**config.mk**
```make
export PLATFORM = ihp-sg13g2
export DESIGN_NAME = fetch_stage
export DESIGN_NICKNAME = d
export VERILOG_FILES = /design/src/rtl/riscv_pkg.sv /design/src/rtl/fetch_stage.sv
export SDC_FILE = /design/constraint.sdc
export NUM_CORES = 1
export LEC_CHECK = 0
export BUFFER_PORTS_ARGS = -buffer_cell sg13g2_buf_2
export CAP_MARGIN = 0
export CELL_PAD_IN_SITES_DETAIL_PLACEMENT = 1
export CELL_PAD_IN_SITES_GLOBAL_PLACEMENT = 2
export CORE_MARGIN = 20
export CORE_UTILIZATION = 35
export CTS_CLUSTER_SIZE = 6
export DETAILED_ROUTE_END_ITERATION = 6
export PLACE_DENSITY_LB_ADDON = 0.25
export SYNTH_ARGS = -nofsm -noshare
export SYNTH_HDL_FRONTEND = slang
export SYNTH_SLANG_ARGS = --single-unit
```
**constraint.sdc**
```tcl
create_clock -name clk_i -period 4.5 [get_ports clk_i]
set_input_delay 0.9 -clock clk_i [delete_from_list [all_inputs] [get_ports clk_i]]
set_output_delay 0.9 -clock clk_i [all_outputs]
set_load 0.01 [all_outputs]
```
**src/rtl/riscv_pkg.sv**
```systemverilog
// Shared definitions for the RISC-V front end: data width, the canonical NOP
// and the fetch-stage state encoding.
package riscv_pkg;

  localparam int XLEN = 32;

  localparam logic [XLEN-1:0] NOP_INSTR        = 32'h0000_0013;
  localparam logic [XLEN-1:0] RESET_PC_DEFAULT = 32'h0000_0000;

  typedef enum logic [1:0] {
    BOOT  = 2'd0,
    FETCH = 2'd1,
    HALT  = 2'd2
  } fetch_state_t;

endpackage

```
**src/rtl/fetch_stage.sv**
```systemverilog
// Instruction fetch stage: owns the PC, addresses the instruction ROM and
// holds the IF/ID slot handed to decode, with branch/jump redirect support.
module fetch_stage #(
  parameter logic [riscv_pkg::XLEN-1:0] RESET_PC  = riscv_pkg::RESET_PC_DEFAULT,
  parameter logic [riscv_pkg::XLEN-1:0] NOP_INSTR = riscv_pkg::NOP_INSTR
) (
  input  logic        clk_i,
  input  logic        rst_ni,
  output logic [31:0] imem_addr_o,
  input  logic [31:0] imem_data_i,
  input  logic        redirect_i,
  input  logic [31:0] redirect_pc_i,
  input  logic        ready_i,
  output logic        valid_o,
  output logic [31:0] instr_o,
  output logic [31:0] pc_o,
  output logic [31:0] pc_plus4_o,
  output logic        misalign_o
);

  import riscv_pkg::*;

  fetch_state_t    state_q, state_d;
  logic [XLEN-1:0] pc_q, pc_d;
  logic [XLEN-1:0] instr_q, instr_d;
  logic [XLEN-1:0] slot_pc_q, slot_pc_d;
  logic            valid_q, valid_d;
  logic            misalign_q, misalign_d;
  logic            adv;

  always_ff @(posedge clk_i or negedge rst_ni) begin
    if (!rst_ni) begin
      state_q    <= BOOT;
      pc_q       <= RESET_PC;
      instr_q    <= NOP_INSTR;
      slot_pc_q  <= RESET_PC;
      valid_q    <= 1'b0;
      misalign_q <= 1'b0;
    end else begin
      state_q    <= state_d;
      pc_q       <= pc_d;
      instr_q    <= instr_d;
      slot_pc_q  <= slot_pc_d;
      valid_q    <= valid_d;
      misalign_q <= misalign_d;
    end
  end

  // The slot can take a new word when it is empty or decode drains it this cycle.
  assign adv = !valid_q || ready_i;

  always_comb begin
    state_d    = state_q;
    pc_d       = pc_q;
    instr_d    = instr_q;
    slot_pc_d  = slot_pc_q;
    valid_d    = valid_q;
    misalign_d = misalign_q;

    case (state_q)
      BOOT: begin
        state_d = FETCH;
        if (redirect_i) begin
          pc_d = redirect_pc_i;
        end
      end

      FETCH: begin
        // A redirect flushes the slot even when decode is stalled or accepting.
        if (redirect_i) begin
          valid_d = 1'b0;
          instr_d = NOP_INSTR;
          if (redirect_pc_i[1:0] != 2'b00) begin
            misalign_d = 1'b1;
            state_d    = HALT;
          end else begin
            pc_d = redirect_pc_i;
          end
        end else if (adv) begin
          instr_d   = imem_data_i;
          slot_pc_d = pc_q;
          valid_d   = 1'b1;
          pc_d      = pc_q + XLEN'(4);
        end
      end

      HALT: begin
        valid_d = 1'b0;
      end

      default: begin
        state_d = HALT;
        valid_d = 1'b0;
      end
    endcase
  end

  assign imem_addr_o = pc_q;
  assign valid_o     = valid_q;
  assign instr_o     = instr_q;
  assign pc_o        = slot_pc_q;
  assign pc_plus4_o  = slot_pc_q + XLEN'(4);
  assign misalign_o  = misalign_q;

endmodule

```
Word level (Yosys, flattened, before mapping):

Cells that the tools add are included.

* register bits: 100
* bits of input ports: 68

* equality and inequality tests: 7
* reduce and logical (&&, ||, !) cells: 12
* muxes and demuxes: 13
* $add $sub $neg: 2
* bitwise gates (word level): 3

Operator list (number)
* two-way mux 32 bit: 6
* adder 32 x 3 -> 32 bit (second input constant): 2
* case mux 32 bit (2 select lines): 1
* AND reduction 3 bit: 3
* inequality test 2 bit (second input constant): 3
* inequality test 3 bit (second input constant): 2
* case mux 2 bit (3 select lines): 1
* nonzero test 2 bit: 3
* two-way mux 2 bit: 2
* AND reduction 2 bit: 2
* AND reduction 4 bit: 1
* NOT 1 bit: 3
* equality test 2 x 1 -> 1 bit (second input constant): 1
* equality test 2 bit (second input constant): 1
* logical NOT 2 bit: 1
* two-way mux 1 bit: 2
* case mux 1 bit (2 select lines): 1
* logical NOT 1 bit: 1
* logical OR 1 bit: 1

Depth between registers and ports, before layout:

Gate-level depths: netlist (run 1).

* depth in word-level cells: 5
* gate-level depth with buffers: 9
* gate-level depth less buffers: 5

Least setup slack after synthesis (run 1):

Ideal clock, no wire load.

* kind: register to output
* start point: register slot_pc_q[3] (netlist: pc_o[3])
* end point: output port pc_plus4_o[28]
* path buffers: 3
* slack: 2329 ps
* arrival time: 1271 ps
* stages on the path, launching flop included: 9
* cell sequence: dfrbpq_1 -> and4_1 -> buf_2 -> and3_1 -> buf_4 -> and4_1 -> buf_4 -> nand4_1 -> xnor2_1

* cells in the longest elaborated chain, start to end: 1

Ends and longest elaborated chain
* from (decl): line fetch_stage.sv:26 `logic [XLEN-1:0] slot_pc_q, slot_pc_d;`
* from (signal assigned): line fetch_stage.sv:43 `slot_pc_q <= slot_pc_d;`
* adder 32 x 3 -> 32 bit: line fetch_stage.sv:102 `assign pc_plus4_o = slot_pc_q + XLEN'(4);`
* to (decl): line fetch_stage.sv:17 `output logic [31:0] pc_plus4_o,`

Every way passes these cells.

Final worst setup path (run 1):

* start point: register slot_pc_q[3] (netlist: pc_o[3])
* end point: output port pc_plus4_o[31]

Same word-level chain as after synthesis.

==> key figures, run 1 <==
Status
  • Outcome: finished with violations
  • Failing checks: fanout limit

Critical path
  • Worst Setup EP: pc_plus4_o[31]
  • Arrival @ worst endpoint: 1.96 ns
  • Reg2Reg Depth: 5
  • Crit start category: register
  • CP max FO: 8
  • Worst r2r src: imem_addr_o[2]$_DFFE_PN0P_
  • Reg2reg end: imem_addr_o[29]$_DFFE_PN0P_
  • R2r setup slk: 2.67 ns
  • Critical Path RT: 3.60 ns
  • Crit end category: primary output
  • Critical path class: reg2out
  • Setup crit start: pc_o[3]$_DFFE_PN0P_

Layout
  • Register area: 4900 um2
  • Footprint of the multi-input gates: 3750 um2
  • P&R area growth vs syn: 27.3%
  • Final nets: 853
  • Layout cell share with drive strength beyond 1: 27.7%
  • Diode count: 0
  • Fill cell total of the finished layout: 1824

CTS
  • Worst-path clk slew: 0.03 ns
  • Clock root buffer: buf_8
  • CTS H-tree depth: 4
  • Post-CTS setup buffer count: 0
  • CTS tree: done
  • Deepest clock path buffer count: 2
  • Hold buffers post-CTS: 0
  • Insertion delay of the later-clocked pin in the worst-skew pair: 0.30 ns
  • CTS resizes: 0
  • Clock sink count: 100
  • CTS buffer count: 17

Die
  • IO Pins: 198
  • # Taps: 0
  • Starting Density: 36.2%
  • Core area: 25900 um2
  • Die area: 41500 um2
  • Site row count: 42
  • Die H: 204 um
  • Width of the die: 204 um

Routing
  • Avg WL per Cell: 32.2 um
  • Drt first pass iters: 4
  • Vias post-DR: 4790
  • # DRC: 0
  • Routed wire length: 25.6 mm
  • DR vias/cell: 6.03
  • Routed Antenna Nets: 0
  • DRT iter0 DRCs: 119

Place
  • Detailed Place HPWL: 20.9 mm
  • Buffers on Ports: 197
  • Pre-CTS WS: 1.93 ns
  • RePlAce Congestion: 0.579

Synthesis
  • Cell accounting for the most synthesized area: dfrbpq_1
  • Cell area after synthesis: 9380 um2
  • Synthesized flop and latch total: 100
  • Distinct cell type count after synthesis: 32
  • Synth Net Count: 631
  • Syn_area_per_cell: 16.7 um2
  • Top-area cell type share of the netlist area: 52.3%
  • Post-synthesis sequential area ratio: 52.3%
  • Main area contributors after synthesis: dfrbpq_1 52%, o21ai_1 5.6%, a22oi_1 4.7%, xnor2_1 3.7%, inv_1 3.3%
  • Yosys warnings: 1
  • Cells after synthesis: 563

STA
  • Fin. Hold Viols: 0
  • Setup ws final: 1.64 ns
  • Final setup TNS: 0 ns
  • Final Skew: 0.00321 ns
  • Final Max Slew Viols: 0
  • Final Setup Violations: 0
  • RSZ-0062 raised after global routing: false
  • Fin crit period: 2.86 ns
  • Peak Freq: 349 MHz
  • Fin crit share: 63.6%
  • Worst Tran Pin Value: 0.469 ns
  • Hold Slack: 0.287 ns
  • Max-fanout violation count: 1
  • Slew Limit Headroom: 81.3%

Run
  • Max Cap Violations: 0

Power
  • Maximum VDD drop: 5010 uV
  • PD cells: 174 nW/um2
  • Power, Total: 2.08 mW
  • P_leak: 870 nW

GRT
  • Total grt overflow: 0
  • Antenna violations before repair: 0
  • Pin count of the biggest net entering global routing: 17
  • GRT Util Overall: 8.15%
  • First-pass GRT wire length: 38.6 mm
  • Number of global-route vias before repair: 5219

Hold path
  • Min-delay worst type: reg2reg
## metrics by stage
stage | cells | instance area, um2 | utilization (%)
5_1_grt | 795 | 11900 | 46.1
4_1_cts | 795 | 11900 | 46.1
3_3_place_gp | 766 | 11100 | 42.9
6_report | 795 | 11900 | 46.1
2_1_floorplan | 563 | 9380 | -
3_5_place_dp | 766 | 11100 | 42.9
## layout make-up
type,count,share of cell area [%]
Timing Repair Buffer,248,18.1
Inverter,57,2.60
Clock buffer,17,6.28
Multi-Input combinational cell,361,31.4
Clock inverter,12,0.547
Sequential cell,100,41.1
## per-layer routing
| layer | routed length [um] | global-route usage (%) |
|---|---|---|
| Metal2 | 13500 | 20.0 |
| Metal3 | 11800 | 13.3 |
| Metal4 | 263 | 0 |
| Metal5 | 7 | 0 |
## where the power goes
group	switching, mW	internal, mW	total [mW]
sequential	0.00832	1.18	1.19
clock	0.275	0.540	0.816
combinational	0.0363	0.0330	0.0694
total	0.320	1.76	2.08
## Yosys cell counts
cell type  number
dfrbpq_1      100
o21ai_1        58
inv_1          57
nand2_1        42
a22oi_1        41
nor2_1         33
buf_1          27
nand3_1        26
xnor2_1        24
nand4_1        23
a21oi_1        20
mux2_1         12
buf_2          11
and2_1         10
and4_1         10
a21o_1          9
a221oi_1        9
nand2b_1        7
and3_1          6
nor3_1          6
buf_4           5
xor2_1          5
nor2b_1         4
nor4_1          3
or2_1           3
or4_1           3
buf_8           2
nor2_2          2
nor4_2          2
mux2_2          1
nor3_2          1
or3_1           1
## kinds of logic after synthesis
group,synth area share [%]
simple gates,18.1
xor+xnor,4.49
buf+inv,7.74
flops,52.3
mux,2.54
compound gates,14.9
## critical path, stage by stage (launching register included)
cell	delay, ns
dfrbpq_1	0.24
and4_1	0.28
and3_1	0.29
and4_1	0.27
buf_1	0.20
nand4_1	0.17
xnor2_1	0.12
buf_2	0.10
## registers in the layout, indices dropped and copies added (netlist names)
signal       flops
pc_o            32
valid_o          1
state_q          2
imem_addr_o     32
instr_o         32
misalign_o       1
## cell usage in the layout, fill, tap and decap left out, drive strengths merged, types with 6 or more instances in the layout
master	n
a21o	9
a21oi	20
a221oi	9
a22oi	41
and2	10
and3	6
and4	10
buf	265
dfrbpq	100
inv	69
mux2	13
nand2	42
nand2b	7
nand3	26
nand4	23
nor2	35
nor3	7
o21ai	58
xnor2	24
## worst min-delay path by stage
| stage | start | endpoint | slack (ns) | cells after the start |
|---|---|---|---|---|
| 3_3_place_gp | misalign_o$_DFFE_PN0P_ | misalign_o$_DFFE_PN0P_ | 0.27 | 2 |
| 3_5_place_dp | misalign_o$_DFFE_PN0P_ | misalign_o$_DFFE_PN0P_ | 0.28 | 2 |
| 5_1_grt | instr_o[4]$_DFFE_PN1P_ | instr_o[4]$_DFFE_PN1P_ | 0.31 | 2 |
| 6_report | misalign_o$_DFFE_PN0P_ | misalign_o$_DFFE_PN0P_ | 0.29 | 2 |
| 4_1_cts | misalign_o$_DFFE_PN0P_ | misalign_o$_DFFE_PN0P_ | 0.29 | 2 |
| 2_1_floorplan | instr_o[0]$_DFFE_PN1P_ | instr_o[0]$_DFFE_PN1P_ | 0.26 | 2 |
No activity file was read; power rests on OpenSTA's default activity.
==> run 2: changes to the inputs <==
--- a/config.mk
+++ b/config.mk
@@ -10,7 +10,7 @@
 export CELL_PAD_IN_SITES_DETAIL_PLACEMENT = 1
 export CELL_PAD_IN_SITES_GLOBAL_PLACEMENT = 2
 export CORE_MARGIN = 20
-export CORE_UTILIZATION = 35
+export CORE_UTILIZATION = 29
 export CTS_CLUSTER_SIZE = 6
 export DETAILED_ROUTE_END_ITERATION = 6
 export PLACE_DENSITY_LB_ADDON = 0.25
==> constraint.sdc (replaced) <==
create_clock -name clk_i -period 2.5 [get_ports clk_i]
set_input_delay 0.5 -clock clk_i [delete_from_list [all_inputs] [get_ports clk_i]]
set_output_delay 0.5 -clock clk_i [all_outputs]
set_load 0.01 [all_outputs]
==> run 2 against run 1 <==
  * The run still ends with fanout limit unresolved
  * Setup slack got worse by 1.4 ns
  * Final area rose by 0.58%
  * Sequential power up 80%
  * Global-route usage fell by 0.75 points
  * Non-clock buffer count increased by 8
  * Core utilization fell by 7.6 points
  * Cell count rose by 1.0%
  * Register-to-register slack got worse by 2.0 ns
  * Routed wire length up 5.4%
  * Critical path depth is the same
  * Clock power increased by 81%
  * Worst hold slack worse by 0.0044 ns
==> key figures, run 2 (synthesis results as in run 1) <==
Die
  • Core area: 31200 um2
  • # Taps: 0
  • IO Pins: 198
  • Starting Density: 30.0%
  • Width of the die: 220 um
  • Site row count: 46
  • Die H: 220 um
  • Die area: 48300 um2

Layout
  • Fill cell total of the finished layout: 2247
  • Design Area, Final: 12000 um2
  • Footprint of the multi-input gates: 3750 um2
  • Final nets: 861
  • P&R area growth vs syn: 28.0%
  • Commonest cells after routing, fill and taps aside: 203 x buf_2, 100 x dfrbpq_1, 69 x inv_1
  • Diode count: 0
  • Commonest non-fill, non-tap cell in the layout: buf_2
  • Register area: 4900 um2
  • Layout cell share with drive strength beyond 1: 28.1%

Place
  • DP Area: 11200 um2
  • Buffers on Ports: 197
  • RePlAce Congestion: 0.592
  • Pre-CTS WS: 0.402 ns
  • Detailed Place HPWL: 22.3 mm

CTS
  • Insertion delay of the later-clocked pin in the worst-skew pair: 0.31 ns
  • CTS H-tree depth: 4
  • Clock root buffer: buf_8
  • Worst-path clk slew: 0.03 ns
  • CTS tree: done
  • Hold buffers post-CTS: 0
  • Deepest clock path buffer count: 2
  • CTS buffer count: 17
  • Clock sink count: 100

STA
  • Fin crit share: 91.6%
  • Final Skew: 0.00898 ns
  • Peak Freq: 437 MHz
  • Slew Limit Headroom: 81.8%
  • Final Setup Violations: 0
  • Setup ws final: 0.209 ns
  • Fin. Hold Viols: 0
  • Fin crit period: 2.29 ns
  • Final Max Slew Viols: 0
  • RSZ-0062 raised after global routing: false
  • Hold Slack: 0.282 ns
  • Max-fanout violation count: 1
  • Final setup TNS: 0 ns
  • Worst Tran Pin Value: 0.456 ns

Power
  • Power, Total: 3.75 mW
  • P_leak: 1200 nW
  • PD cells: 312 nW/um2
  • Maximum VDD drop: 5230 uV

GRT
  • Pin count of the biggest net entering global routing: 17
  • Total grt overflow: 0
  • Number of global-route vias before repair: 5363
  • Antenna violations before repair: 0
  • First-pass GRT wire length: 40.0 mm
  • GRT Util Overall: 7.41%

Routing
  • Routed wire length: 27.0 mm
  • DR vias/cell: 6.04
  • # DRC: 0
  • Avg WL per Cell: 33.6 um
  • DRT iter0 DRCs: 142
  • Drt first pass iters: 4
  • Routed Antenna Nets: 0
  • Vias post-DR: 4847

Critical path
  • Crit end category: primary output
  • Crit start category: register
  • Critical path class: reg2out
  • Arrival @ worst endpoint: 1.79 ns
  • CP max FO: 8
  • Reg2Reg Depth: 5
  • Critical Path RT: 2.00 ns

Run
  • Max Cap Violations: 0

Status
  • Outcome: finished with violations
  • Failing checks: fanout limit

Hold path
  • Min-delay worst type: reg2reg
  • Hold path depth: 2
-- run 2: stage by stage --
| stage | utilization (%) | instances |
|---|---|---|
| floorplan | - | 563 |
| global placement | 35.8 | 774 |
| detailed placement | 35.8 | 774 |
| CTS | 38.4 | 803 |
| global route | 38.5 | 803 |
| finish | 38.5 | 803 |
-- run 2: cell type report --
type / count / share of cell area [%]
flip-flops and latches: 100 / 40.8
clock buffers: 17 / 6.24
clock inverters: 12 / 0.544
repair buffers: 256 / 18.5
inverters: 57 / 2.59
multi-input cells: 361 / 31.3
-- run 2: final timing paths --
kind | endpoint | slack (ns) | startpoint
min in group asynchronous | instr_o[19]$_DFFE_PN0P_ | 0.41 | rst_ni
max in group asynchronous | pc_o[13]$_DFFE_PN0P_ | 1.41 | rst_ni
setup reg to reg | imem_addr_o[12]$_DFFE_PN0P_ | 0.71 | imem_addr_o[2]$_DFFE_PN0P_
setup / recovery | pc_plus4_o[26] | 0.21 | pc_o[3]$_DFFE_PN0P_
hold / removal | misalign_o$_DFFE_PN0P_ | 0.28 | misalign_o$_DFFE_PN0P_
hold reg to reg | misalign_o$_DFFE_PN0P_ | 0.28 | misalign_o$_DFFE_PN0P_
-- run 2: per-layer routing --
metal | GRT usage (%) | vias to the layer above | routed length, um
Metal5 | 0 | - | 0
Metal4 | 0.0459 | 0 | 179
Metal3 | 12.4 | 37 | 12700
Metal2 | 17.8 | 2296 | 14100
Metal1 | - | 2514 | -
-- run 2: where the power goes --
group	switching (mW)	internal (mW)
clock network	0.505	0.973
logic	0.0650	0.0607
registers	0.0150	2.13
-- run 2: worst max-delay path, cell delays in order, from the launching register on --
cell and delay [ns]:
dfrbpq_1 0.23, and4_1 0.28, and3_1 0.20, and4_1 0.25
buf_2 0.17, nand4_1 0.15, xnor2_1 0.12, buf_2 0.10
-- run 2: what timing repair did --
action | CTS | global route
setup buffers | 0 | 0
setup endpoints to repair | 0 | 5
gates resized for setup | 0 | 1
==> run 3: changes to the inputs <==
--- a/config.mk
+++ b/config.mk
@@ -9,6 +9,7 @@
 export CAP_MARGIN = 0
 export CELL_PAD_IN_SITES_DETAIL_PLACEMENT = 1
 export CELL_PAD_IN_SITES_GLOBAL_PLACEMENT = 2
+export CORE_ASPECT_RATIO = 0.75
 export CORE_MARGIN = 20
 export CORE_UTILIZATION = 29
 export CTS_CLUSTER_SIZE = 6
==> constraint.sdc (replaced) <==
create_clock -name clk_i -period 1.95 [get_ports clk_i]
set_input_delay 0.39 -clock clk_i [delete_from_list [all_inputs] [get_ports clk_i]]
set_output_delay 0.39 -clock clk_i [all_outputs]
set_load 0.01 [all_outputs]
==> run 3 against run 2 <==
  * The flow still finishes with violations (fanout limit)
  * Clock power is 28% higher
  * Sequential share of layout area is 0.68 points lower
  * Sequential cell count stayed put
  * Total power is 29% higher
  * Final area is 2.1% higher
  * Sequential power is 29% higher
  * Critical path depth stayed put
  * Register-to-register slack worse by 0.32 ns
  * Combinational power is 34% higher
  * Count of clock-buffer cells in the layout stayed put
  * Clock skew hardly changed
  * Core utilization is 0.65 points higher
  * Critical endpoint is now pc_plus4_o[22]
==> key figures, run 3 (synthesis results as in run 1) <==
Routing
  • Avg WL per Cell: 33.9 um
  • DRT iter0 DRCs: 188
  • Vias post-DR: 4947
  • Routed wl Metal3: 13.0 mm
  • Routed wire length: 28.1 mm
  • # DRC: 0
  • Drt first pass iters: 4
  • DRT Metal2 WL: 14.8 mm
  • Top Metal Used: Metal4
  • Routed Antenna Nets: 0
  • DR WL Metal4: 279 um
  • DR vias/cell: 5.98

STA
  • Fin. Hold Viols: 0
  • Final Setup Violations: 0
  • Slew Limit Headroom: 83.3%
  • Final Max Slew Viols: 0
  • Fin crit share: 97.6%
  • Final Skew: 0.00924 ns
  • Setup ws final: 0.0459 ns
  • RSZ-0062 raised after global routing: true
  • Worst Tran Pin Value: 0.418 ns
  • Fin crit period: 1.90 ns
  • Max-fanout violation count: 1
  • Peak Freq: 525 MHz
  • Final setup TNS: 0 ns

Critical path
  • Setup crit start: pc_o[6]$_DFFE_PN0P_
  • Reg2Reg Depth: 6
  • Worst r2r src: imem_addr_o[11]$_DFFE_PN0P_
  • CP max FO: 6
  • R2r setup slk: 0.39 ns
  • Crit end category: primary output
  • Reg2reg end: imem_addr_o[31]$_DFFE_PN0P_
  • Crit start category: register
  • CP dominant cell by count: buf_2
  • Worst path slowest cell: dfrbpq_2
  • Critical Path RT: 1.56 ns
  • Critical path class: reg2out
  • Max incr delay on CP: 0.21 ns
  • Worst path cell trace: and4_1 > and3_2 > and4_2 > buf_2 > nand3_1 > xnor2_1 > buf_2
  • Arrival @ worst endpoint: 1.51 ns

CTS
  • CTS tree: done
  • Hold buffers post-CTS: 0
  • Clock root buffer: buf_8
  • Worst-path clk slew: 0.03 ns
  • CTS H-tree depth: 4
  • CTS buffer count: 17
  • Clock sink count: 100
  • Insertion delay of the later-clocked pin in the worst-skew pair: 0.30 ns
  • Deepest clock path buffer count: 2

Die
  • Site row count: 40
  • Die area: 48500 um2
  • IO Pins: 198
  • Width of the die: 248 um
  • Starting Density: 29.9%
  • # Taps: 0
  • Core area: 31400 um2
  • Die H: 196 um

Hold path
  • Hold path depth: 2
  • Min-delay worst type: in2reg
  • Hold Path Origin: imem_data_i[1]
  • Worst hold endpoint: instr_o[1]$_DFFE_PN1P_

Layout
  • Commonest cells after routing, fill and taps aside: 206 x buf_2, 88 x dfrbpq_1, 70 x buf_1
  • Final nets: 885
  • Commonest non-fill, non-tap cell in the layout: buf_2
  • Diode count: 0
  • Post-route core utilization: 39.1%
  • Layout cell share with drive strength beyond 1: 30.1%
  • P&R area growth vs syn: 30.7%

GRT
  • Pin count of the biggest net entering global routing: 17
  • Total grt overflow: 0
  • Antenna violations before repair: 0
  • GRT Util Overall: 7.49%
  • First-pass GRT wire length: 41.2 mm
  • Number of global-route vias before repair: 5359

Power
  • P_leak: 1190 nW
  • Maximum VDD drop: 8090 uV
  • PD cells: 393 nW/um2

Place
  • RePlAce Congestion: 0.539
  • Buffers on Ports: 197
  • Pre-CTS WS: 0.127 ns
  • Detailed Place HPWL: 23.1 mm

Status
  • Failing checks: fanout limit
  • Outcome: finished with violations

Run
  • Max Cap Violations: 0
## run 3: cell count changes in the layout (fill, tap and decap cells not counted), moves of 2 or more
cell      delta
buf_1       +17
buf_2        +3
buf_4        +2
buf_8        +2
dfrbpq_1    -12
dfrbpq_2    +12
nor2_1       -2
nor2_2       +2
## run 3: area by class of cell
cell class / count / area, um2
multi-input cells: 361 / 3760
clock inverters: 12 / 65.3
clock buffers: 17 / 749
repair buffers: 280 / 2450
inverters: 57 / 310
fillers: 2221 / 19100
flip-flops and latches: 100 / 4920
## run 3: worst max-delay path: cells and delay by family, from the launching register on
family | cells | cell delay, ns
and+or+nand+nor | 4 | 0.67
DFF | 1 | 0.21
buffers and inverters | 2 | 0.21
xor gates and xnor gates | 1 | 0.12
## run 3: layer usage
layer	GRT usage [%]	vias up
Metal1	-	2553
Metal2	17.8	2348
Metal3	12.7	46
Metal4	0	0
Metal5	0	-
## run 3: worst max path at each step
stage               slack [ns]  depth (start not counted)        endpoint
finish                    0.05                          7  pc_plus4_o[22]
CTS                      -0.02                          7  pc_plus4_o[29]
floorplan                 0.29                          8  pc_plus4_o[28]
global route             -0.07                          7  pc_plus4_o[16]
global placement          0.19                          7  pc_plus4_o[29]
detailed placement        0.13                          7  pc_plus4_o[29]
## run 3: stage by stage
step                      hold WS (ns)  area (um2)  std cells  total power [mW]
after global routing             0.208       12300        827              4.97
final                            0.238       12300        827              4.82
after CTS                        0.213       12200        817              4.87
after floorplan                  0.263        9380        563              2.81
after global placement           0.276       11300        785              2.94
after detailed placement         0.284       11300        785              2.94
## run 3: repair_timing
| item | in CTS | in global routing |
|---|---|---|
| gates resized for setup | 13 | 6 |
| gates cloned | 0 | 0 |
| pin swaps | 6 | 7 |
| endpoints found under the setup margin | 13 | 14 |
| setup buffers | 3 | 10 |
## run 3: power breakdown
part / internal [mW] / switching [mW]
clock: 1.25 / 0.651
sequential: 2.74 / 0.0181
combinational: 0.0806 / 0.0886
total: 4.06 / 0.757
